## config.mk

```make
export PLATFORM = asap7
export DESIGN_NAME = led_matrix_scanner
export DESIGN_NICKNAME = d
export VERILOG_FILES = /design/src/rtl/led_matrix_scanner.sv
export SDC_FILE = /design/constraint.sdc
export NUM_CORES = 1
export LEC_CHECK = 0
export BUFFER_PORTS_ARGS = -buffer_cell BUFx4_ASAP7_75t_R
export CAP_MARGIN = 30
export CORE_ASPECT_RATIO = 1.75
export CORE_MARGIN = 1
export CORE_UTILIZATION = 50
export CORNER = WC
export DETAILED_ROUTE_END_ITERATION = 8
export GPL_ROUTABILITY_DRIVEN = 1
export PLACE_DENSITY = 0.72
export SKIP_CTS_REPAIR_TIMING = 1
export SYNTH_ARGS = -nofsm -noshare
export SYNTH_HDL_FRONTEND = slang
export SYNTH_SLANG_ARGS = --single-unit
```

## constraint.sdc

```tcl
# times in ps, capacitances in fF
create_clock -name clk32mhz -period 730 [get_ports clk32mhz]
set_clock_uncertainty 5 [all_clocks]
set_input_delay 146 -clock clk32mhz [delete_from_list [all_inputs] [get_ports clk32mhz]]
set_output_delay 146 -clock clk32mhz [all_outputs]
set_load 0.5 [all_outputs]
```

## src/rtl/led_matrix_scanner.sv

```systemverilog
// led_matrix_scanner
//   Scans a ROWS x COLS LED matrix from a synchronous framebuffer. Each row
//   is fetched, shifted out MSB-first on the column shift register, latched
//   together with one step of the row shift register, and then shown for
//   2^SCREENTIMERWIDTH cycles with PWM brightness on OEB.
//
// Ports
//   clk32mhz    sole clock, rising edge
//   reset       synchronous, active-high
//   enable      scan request, sampled in IDLE and at row boundaries
//   brightness  on-time fraction, latched on DISPLAY entry
//   fb_row      framebuffer row address (current row)
//   fb_data     framebuffer row contents, valid one cycle after fb_row moves
//   CSDI/CCLK   column shift data / clock
//   LE          column latch enable
//   RSDI/RCLK   row shift data / clock
//   OEB         driver output enable, active low
//   frame_done  one-cycle pulse in the cycle the row wraps to 0
//   busy        high whenever not IDLE
//
// state    | meaning
// ---------+------------------------------------------------------------
// S_IDLE   | outputs quiet, row held at 0, waiting for enable
// S_FETCH  | 2 cycles: address RAM, capture row data on the second
// S_SHIFT  | 2*COLS cycles: one CSDI bit per CCLK pulse, MSB first
// S_LATCH  | 4 cycles: RCLK/LE pulse, RSDI marks row 0
// S_DISPLAY| 2^SCREENTIMERWIDTH cycles: PWM on OEB, then advance row

module led_matrix_scanner #(
    parameter int COLS             = 16,
    parameter int ROWS             = 16,
    parameter int SCREENTIMERWIDTH = 10,
    parameter int BRIGHTBITS       = 4,
    parameter int COL_ACTIVE_LOW   = 0,
    localparam int RW              = ($clog2(ROWS) > 1) ? $clog2(ROWS) : 1
) (
    input  logic                  clk32mhz,
    input  logic                  reset,
    input  logic                  enable,
    input  logic [BRIGHTBITS-1:0] brightness,
    output logic [RW-1:0]         fb_row,
    input  logic [COLS-1:0]       fb_data,
    output logic                  CSDI,
    output logic                  CCLK,
    output logic                  LE,
    output logic                  RSDI,
    output logic                  RCLK,
    output logic                  OEB,
    output logic                  frame_done,
    output logic                  busy
);

    // One counter serves every state; it must reach both 2*COLS-1 and the
    // full dwell range.
    localparam int CW = (SCREENTIMERWIDTH > $clog2(2 * COLS)) ? SCREENTIMERWIDTH
                                                             : $clog2(2 * COLS);

    localparam logic [CW-1:0]   FETCH_LAST = CW'(1);
    localparam logic [CW-1:0]   SHIFT_LAST = CW'(2 * COLS - 1);
    localparam logic [CW-1:0]   LATCH_LAST = CW'(3);
    localparam logic [CW-1:0]   LATCH_PULSE = CW'(1);
    localparam logic [CW-1:0]   DISP_LAST  = CW'((1 << SCREENTIMERWIDTH) - 1);
    localparam logic [RW-1:0]   ROW_LAST   = RW'(ROWS - 1);
    localparam logic [COLS-1:0] COL_MASK   = (COL_ACTIVE_LOW != 0) ? {COLS{1'b1}}
                                                                   : {COLS{1'b0}};

    typedef enum logic [2:0] {
        S_IDLE,
        S_FETCH,
        S_SHIFT,
        S_LATCH,
        S_DISPLAY
    } state_t;

    state_t                state_q, state_d;
    logic [CW-1:0]         cnt_q, cnt_d;
    logic [RW-1:0]         row_q, row_d;
    logic [COLS-1:0]       sr_q, sr_d;
    logic [BRIGHTBITS-1:0] bright_q, bright_d;
    logic                  csdi_q, csdi_d;
    logic                  cclk_q, cclk_d;
    logic                  le_q, le_d;
    logic                  rsdi_q, rsdi_d;
    logic                  rclk_q, rclk_d;
    logic                  oeb_q, oeb_d;
    logic                  frame_done_q, frame_done_d;
    logic                  busy_q, busy_d;

    always_comb begin
        state_d      = state_q;
        cnt_d        = cnt_q + CW'(1);
        row_d        = row_q;
        sr_d         = sr_q;
        bright_d     = bright_q;
        frame_done_d = 1'b0;

        case (state_q)
            S_IDLE: begin
                cnt_d = '0;
                row_d = '0;
                if (enable) begin
                    state_d = S_FETCH;
                end
            end
            S_FETCH: begin
                // RAM answers one cycle after fb_row moved, so the second
                // FETCH cycle carries valid data.
                if (cnt_q == FETCH_LAST) begin
                    state_d = S_SHIFT;
                    cnt_d   = '0;
                    sr_d    = fb_data ^ COL_MASK;
                end
            end
            S_SHIFT: begin
                // Advance after the CCLK-high half so CSDI is stable across
                // both halves of each bit.
                if (cnt_q[0]) begin
                    sr_d = {sr_q[COLS-2:0], 1'b0};
                end
                if (cnt_q == SHIFT_LAST) begin
                    state_d = S_LATCH;
                    cnt_d   = '0;
                end
            end
            S_LATCH: begin
                if (cnt_q == LATCH_LAST) begin
                    state_d  = S_DISPLAY;
                    cnt_d    = '0;
                    bright_d = brightness;
                end
            end
            S_DISPLAY: begin
                if (cnt_q == DISP_LAST) begin
                    cnt_d = '0;
                    if (row_q == ROW_LAST) begin
                        row_d        = '0;
                        frame_done_d = 1'b1;
                    end else begin
                        row_d = row_q + RW'(1);
                    end
                    if (enable) begin
                        state_d = S_FETCH;
                    end else begin
                        state_d = S_IDLE;
                        row_d   = '0;
                    end
                end
            end
            default: begin
                state_d = S_IDLE;
                cnt_d   = '0;
                row_d   = '0;
            end
        endcase
    end

    // Outputs are decoded from the next-state values so the registered
    // pins line up with the state they belong to.
    always_comb begin
        busy_d = (state_d != S_IDLE);
        csdi_d = (state_d == S_SHIFT) && sr_d[COLS-1];
        cclk_d = (state_d == S_SHIFT) && cnt_d[0];
        rsdi_d = (state_d == S_LATCH) && (cnt_d != LATCH_LAST) && (row_d == '0);
        rclk_d = (state_d == S_LATCH) && (cnt_d == LATCH_PULSE);
        le_d   = (state_d == S_LATCH) && (cnt_d == LATCH_PULSE);
        oeb_d  = !((state_d == S_DISPLAY) &&
                   (cnt_d[SCREENTIMERWIDTH-1 -: BRIGHTBITS] < bright_d));
    end

    always_ff @(posedge clk32mhz) begin
        if (reset) begin
            state_q      <= S_IDLE;
            cnt_q        <= '0;
            row_q        <= '0;
            sr_q         <= '0;
            bright_q     <= '0;
            csdi_q       <= 1'b0;
            cclk_q       <= 1'b0;
            le_q         <= 1'b0;
            rsdi_q       <= 1'b0;
            rclk_q       <= 1'b0;
            oeb_q        <= 1'b1;
            frame_done_q <= 1'b0;
            busy_q       <= 1'b0;
        end else begin
            state_q      <= state_d;
            cnt_q        <= cnt_d;
            row_q        <= row_d;
            sr_q         <= sr_d;
            bright_q     <= bright_d;
            csdi_q       <= csdi_d;
            cclk_q       <= cclk_d;
            le_q         <= le_d;
            rsdi_q       <= rsdi_d;
            rclk_q       <= rclk_d;
            oeb_q        <= oeb_d;
            frame_done_q <= frame_done_d;
            busy_q       <= busy_d;
        end
    end

    assign fb_row     = row_q;
    assign CSDI       = csdi_q;
    assign CCLK       = cclk_q;
    assign LE         = le_q;
    assign RSDI       = rsdi_q;
    assign RCLK       = rclk_q;
    assign OEB        = oeb_q;
    assign frame_done = frame_done_q;
    assign busy       = busy_q;

endmodule
```

==> impl_metrics.toml, run 1 <==
[status]
status = "complete, no violations"

[hold_path]
hp-class = "reg2reg"
hp-start = "sr_q[15]"

[worst_setup_path]
path_buf_inv = 0
crit_slowest_cell = "DFFHQNx1"
end_kind = "register"
path_max_fanout = 10
worstPathArrival_ps = 655
r2r_start = "cnt_q[0]"
worstSetupStartpoint = "cnt_q[0]"
path_class = "reg2reg"
critPathLaunchType = "register"
cp_data_required_time_ps = 806
cpPeakStageDelay_ps = 133
crit_chain = "OR5x1, NOR3x1, NOR3x1, OR5x1, AO221x1, OA211x2"
cpLargestDelayFamily = "simple AND/OR/NAND/NOR gates"

[power]
power_density_nw_per_um2 = 2540
p_switching_uw = 26.5
swShare_pct = 25.6
intPower_uw = 76.5
clockPowerShare_pct = 31.3
ir_drop_v = 0.000694
combinationalPowerShare_pct = 12.2
leakagePower_nw = 543
p_seq_share_pct = 56.5

[sta]
worst_hold_slack_ps = 83.7
tns_ps = 0
period_share_pct = 79.3
worstMarginPinSlew_ps = 242
maxSlewHeadroom_pct = 24.4
hold_viol = 0
maxSlewViolCount = 0
rsz0062_at_grt = "no"
setup_viol = 0
max_freq_ghz = 1.73
fin_crit_ps = 579

[synth]
synth_fa_ha_area_share_pct = 0
synth_comb_area_leader = "simple AND/OR/NAND/NOR gates"
yosysTopAreaCellShare_pct = 36.3
synth-seq-area-share_pct = 36.3
synth_area_sq_um = 35.4
syn_inst = 278
synth_compound_area_share_pct = 23.7
synth_area_per_cell_sq_um = 0.127
yosysMostFrequentCell = "DFFHQNx1"
postSynth.asyncResetShare_pct = 0
ys.flop_type = "DFFHQNx1"
ys_seq_elements = 44
synth_xor_area_share_pct = 3.63
yosys_warnings = 1
synth_area_leaders = "DFFHQNx1 (36%), OA21x2 (6.9%), AO22x1 (6.3%)"
synth-simple-area-share_pct = 27.4
syn-num-nets = 301
synth_cell_types = 31
synthTopCellsByCount = "DFFHQNx1 (44), INVx1 (42), OA21x2 (24), NOR2x1 (22)"
synth_top_cell_by_area = "DFFHQNx1"

[drt]
vias_per_cell = 6.48
wl_m4_microns = 47
wl_m3_microns = 372
vias = 2502
first_pass_iters = 3
drt-initial-drc-count = 50
routed_wl_microns = 676
drtAntennaViolNets = 0
drt-wirelength-per-cell_microns = 1.75
drcViolationCount = 0
wl_m2_microns = 229

[layout]
stdcell_area_sq_um = 40.7
layout-drive-gt1-share_pct = 30.4
syn2layout_area_growth_pct = 15.0
insertedDiodeCount = 0
final_net_count = 328
nFillCells = 382

[place]
placed_cell_area_sq_um = 39.9
gp_congestion = 0.520
port_buffers = 34
hpwl_microns = 519

[clocking]
clock-sinks = 44
clock_latency_ps = 84
htree_num_levels = 2
cts-root-buf = "BUFx4"
clkTransAtPathRegs_ps = 41
clock_path_buffers = 2
tritoncts = "done"
cts_buffers = 5

[floorplan]
core_sq_um = 68.2
rows = 40
chipHeight_microns = 13.1
die_area_sq_um = 110
fp.dieW_microns = 8.36
start_util_pct = 51.9
num_io_pins = 35

[global_route]
grt_start_max_net_pins = 19
grt_pass1_vias = 2421
grt_pass1_wl_mm = 1.11
overflow = 0
track_usage_pct = 7.90

[run]
cap_violations = 0
[cell families (layout without fill, tap and decap cells)]
group                  after synthesis  count (layout)
AND/OR/NAND/NOR                    100             100
flip-flops                          44              44
AO/OA/AOI/OAI                       69              69
buffers and inverters               57              85
XOR/XNOR                             8               8
[metal layers]
metal	share of wire, %	GRT usage (%)	vias to the layer above
M1	-	-	1019
M2	34	14.6	1353
M3	55	17.9	106
M4	7.0	2.67	24
M5	3.8	3.08	0
M6	0	0	0
M7	0	0	-
[worst min-delay path, cell delays in order, from the launching register on]
cell and delay, ps:
DFFHQNx1 81, OAI21x1 17, AND3x1 22
[layout by cell type (no fill, tap or decap)]
cell,Yosys,final
AND2x2,6,6
AND3x1,17,17
AND4x1,5,5
AND5x1,2,2
AO21x1,4,4
AO221x1,2,2
AO22x1,17,17
AO31x2,1,1
AOI211x1,2,2
AOI21x1,5,5
BUFx2,8,1
BUFx4,0,39
BUFx4f,0,1
DFFHQNx1,44,44
INVx1,42,42
INVx3,0,1
INVx5,0,1
NAND2x1,12,12
NAND3x1,2,2
NOR2x1,22,22
NOR3x1,5,5
OA211x2,5,5
OA21x2,24,24
OA221x2,1,1
OA22x2,1,1
OA31x2,1,1
OAI21x1,6,6
OR2x2,3,3
OR3x1,11,11
OR4x1,9,9
OR5x1,6,6
XNOR2x2,3,3
XOR2x2,5,5
[stage by stage]
stage | cells | utilization [%] | setup WS (ps) | total power, mW
6_report | 386 | 59.6 | 151 | 0.104
5_1_grt | 386 | 59.6 | 141 | 0.106
3_5_place_dp | 378 | 58.5 | 168 | 0.0736
3_3_place_gp | 378 | 58.5 | 170 | 0.0736
2_1_floorplan | 278 | - | 197 | 0.0698
4_1_cts | 386 | 59.6 | 159 | 0.104
[area by class of cell]
| cell class | instances | area [sq um] | area share [%] |
|---|---|---|---|
| Tap cell | 80 | 2.33 | 5.73 |
| Sequential cell | 44 | 12.8 | 31.5 |
| Inverter | 42 | 1.84 | 4.51 |
| Timing Repair Buffer | 35 | 3.54 | 8.71 |
| Multi-Input combinational cell | 177 | 19.3 | 47.5 |
| Clock buffer | 6 | 0.627 | 1.54 |
| Clock inverter | 2 | 0.175 | 0.430 |
[registers in the layout, summed over array words and instances (netlist names)]
name and cells:
CSDI 1, OEB 1, RSDI 1, busy 1, state_q 3, fb_row 4, frame_done 1, RCLK 1
bright_q 4, sr_q 16, cnt_q 10, CCLK 1
[final timing paths]
| kind | to | slack, ps | cells after the start |
|---|---|---|---|
| min reg2reg | CSDI | 84 | 2 |
| max | RSDI | 151 | 6 |
| min | CSDI | 84 | 2 |
| max reg2reg | RSDI | 151 | 6 |
[power groups by stage]
stage          Combinational (mW)  Clock (mW)  Sequential (mW)
6_report                   0.0126      0.0324           0.0585
5_1_grt                    0.0132      0.0344           0.0586
4_1_cts                    0.0126      0.0325           0.0586
3_5_place_dp               0.0126           0           0.0610
3_3_place_gp               0.0126           0           0.0610
2_1_floorplan             0.00924           0           0.0606
Power figures use the tool's default switching activity.
==> run 2: changes to the inputs <==
--- a/config.mk
+++ b/config.mk
@@ -5,6 +5,7 @@
 export SDC_FILE = /design/constraint.sdc
 export NUM_CORES = 1
 export LEC_CHECK = 0
+export ABC_AREA = 1
 export BUFFER_PORTS_ARGS = -buffer_cell BUFx4_ASAP7_75t_R
 export CAP_MARGIN = 30
 export CORE_ASPECT_RATIO = 1.75
==> constraint.sdc (replaced) <==
# times in ps, capacitances in fF
create_clock -name clk32mhz -period 560 [get_ports clk32mhz]
set_clock_uncertainty 5 [all_clocks]
set_input_delay 112 -clock clk32mhz [delete_from_list [all_inputs] [get_ports clk32mhz]]
set_output_delay 112 -clock clk32mhz [all_outputs]
set_load 0.5 [all_outputs]
==> run 2 against run 1 <==
Wire length rose by 0.15%; count of clock-buffer cells in the layout rose by 2; final cell count increased by 15%; maximum frequency up 18%; sequential power grew 30%; register-to-register slack worse by 83 ps; die area grew 6.5%; setup slack lost 83 ps; critical path type unchanged; largest cell class unchanged; highest routed layer unchanged.
==> impl_metrics.toml, run 2 <==
[global_route]
track_usage_pct = 7.61
grt_pass1_vias = 2555
grt_start_max_net_pins = 17
grt_pass1_wl_mm = 1.12
overflow = 0

[synth]
yosysTopAreaCellShare_pct = 33.5
synth_cell_types = 29
ys_seq_elements = 44
synth-simple-area-share_pct = 32.4
synth_top_cell_by_area = "DFFHQNx1"
postSynth.asyncResetShare_pct = 0
yosys_warnings = 1
yosysMostFrequentCell = "INVx1"
synthTopCellsByCount = "INVx1 (60), DFFHQNx1 (44), NOR2x1 (35), AND2x2 (25), NAND2x1 (23)"
synth-seq-area-share_pct = 33.5
syn_inst = 325
syn-num-nets = 348
ys.flop_type = "DFFHQNx1"
synth_compound_area_share_pct = 20.1
synth_fa_ha_area_share_pct = 0
synth_area_sq_um = 38.2
synth_area_leaders = "DFFHQNx1 (34%), NOR2x1 (8.0%), INVx1 (6.9%)"
synth_area_per_cell_sq_um = 0.118
synth_xor_area_share_pct = 3.81
synth_comb_area_leader = "simple AND/OR/NAND/NOR gates"

[floorplan]
rows = 42
core_sq_um = 74.1
start_util_pct = 51.6
chipHeight_microns = 13.6
num_io_pins = 35
fp.dieW_microns = 8.61
die_area_sq_um = 117

[worst_setup_path]
end_kind = "register"
path_class = "reg2reg"
worstSetupStartpoint = "cnt_q[0]"
cp_data_required_time_ps = 618
worstPathArrival_ps = 550
r2r_start = "cnt_q[0]"
path_max_fanout = 7
critPathLaunchType = "register"

[sta]
hold_viol = 0
max_freq_ghz = 2.03
setup_viol = 0
worst_slack_ps = 68.0
worstMarginPinSlew_ps = 148
maxSlewHeadroom_pct = 53.9
tns_ps = 0
rsz0062_at_grt = "no"
period_share_pct = 87.9
maxSlewViolCount = 0
fin_crit_ps = 492

[layout]
top_regs = "sr_q: 16 flops, cnt_q: 10 flops"
final_net_count = 381
mostFrequentLayoutCell = "INVx1"
top_register = "sr_q"
largest_reg_flops = 16
layout-drive-gt1-share_pct = 28.4
final_cell_mix = "INVx1 (60), DFFHQNx1 (44), BUFx4 (39)"
insertedDiodeCount = 0
syn2layout_area_growth_pct = 16.4

[place]
gp_congestion = 0.537
port_buffers = 34
post-place-ws_ps = 73.4
hpwl_microns = 553

[clocking]
clkTransAtPathRegs_ps = 38
clock_latency_ps = 83
tritoncts = "done"
cts_buffers = 5
clock_path_buffers = 2
cts-root-buf = "BUFx4"
clock-sinks = 44
htree_num_levels = 2

[drt]
routed_wl_microns = 677
vias = 2607
first_pass_iters = 4
drt-wirelength-per-cell_microns = 1.53
drcViolationCount = 0
drtAntennaViolNets = 0
drt-initial-drc-count = 46
vias_per_cell = 5.88

[power]
power_density_nw_per_um2 = 3290
leakagePower_nw = 588
ir_drop_v = 0.00119

[hold_path]
hp-class = "in2reg"
hp-start = "reset"

[run]
cap_violations = 0

[status]
status = "complete, no violations"
-- run 2: changes by cell type in the layout (fill, tap and decap cells not counted), moves of 10 or more --
cell     before  now
AND2x2        6   25
INVx1        42   60
AO22x1       17    0
OA21x2       24    8
OAI21x1       6   21
AO32x1        0   14
NOR2x1       22   35
NAND2x1      12   23
AO21x1        4   14
-- run 2: kinds of logic (layout without fill, tap and decap cells) --
group	after synthesis	count (layout)
compound gates	70	70
buf+inv	77	111
flops	44	44
xor+xnor	9	9
simple gates	125	125
-- run 2: path summary, 6_finish.rpt --
check	end	slack, ps	depth (start not counted)
setup / recovery	RSDI	68	8
hold / removal	fb_row[3]	57	2
setup reg to reg	RSDI	68	8
hold reg to reg	bright_q[1]	96	3
-- run 2: through the flow --
| step | instances | cell area (sq um) | utilization [%] | hold WS (ps) | power [mW] |
|---|---|---|---|---|---|
| after floorplan | 325 | 38.2 | - | 92.8 | 0.0939 |
| after global placement | 435 | 43.5 | 58.7 | 98.6 | 0.0993 |
| after detailed placement | 435 | 43.5 | 58.7 | 97.1 | 0.0993 |
| after CTS | 443 | 44.5 | 60.1 | 56.0 | 0.147 |
| after global routing | 443 | 44.5 | 60.1 | 53.8 | 0.151 |
| final | 443 | 44.5 | 60.1 | 57.0 | 0.146 |
-- run 2: layout make-up --
cell class / count / area (sq um)
Sequential cell: 44 / 12.8
Tap cell: 84 / 2.45
Inverter: 64 / 2.86
Timing Repair Buffer: 39 / 3.83
Fill cell: 448 / 29.6
Multi-Input combinational cell: 204 / 21.5
Clock buffer: 8 / 1.04
-- run 2: report_power, final --
group | total [mW] | internal (mW) | switching (mW)
sequential | 0.0759 | 0.0750 | 0.000861
combinational | 0.0203 | 0.00904 | 0.0108
clock | 0.0502 | 0.0268 | 0.0233
-- run 2: critical path, cell delays in order, from the launching register on --
cell and delay (ps):
DFFHQNx1 121, NOR2x2 62, NAND2x2 46, NOR2x2 40
AOI21x1 59, NOR3x2 56, AOI21x1 30, NOR2x1 30
AOI21x1 20
-- run 2: per-layer routing --
layer / wire length, microns / global-route usage [%]
M7: 0 / 0
M4: 38 / 2.39
M6: 0 / 0
M3: 381 / 17.9
M2: 238 / 13.8
M5: 18 / 2.61
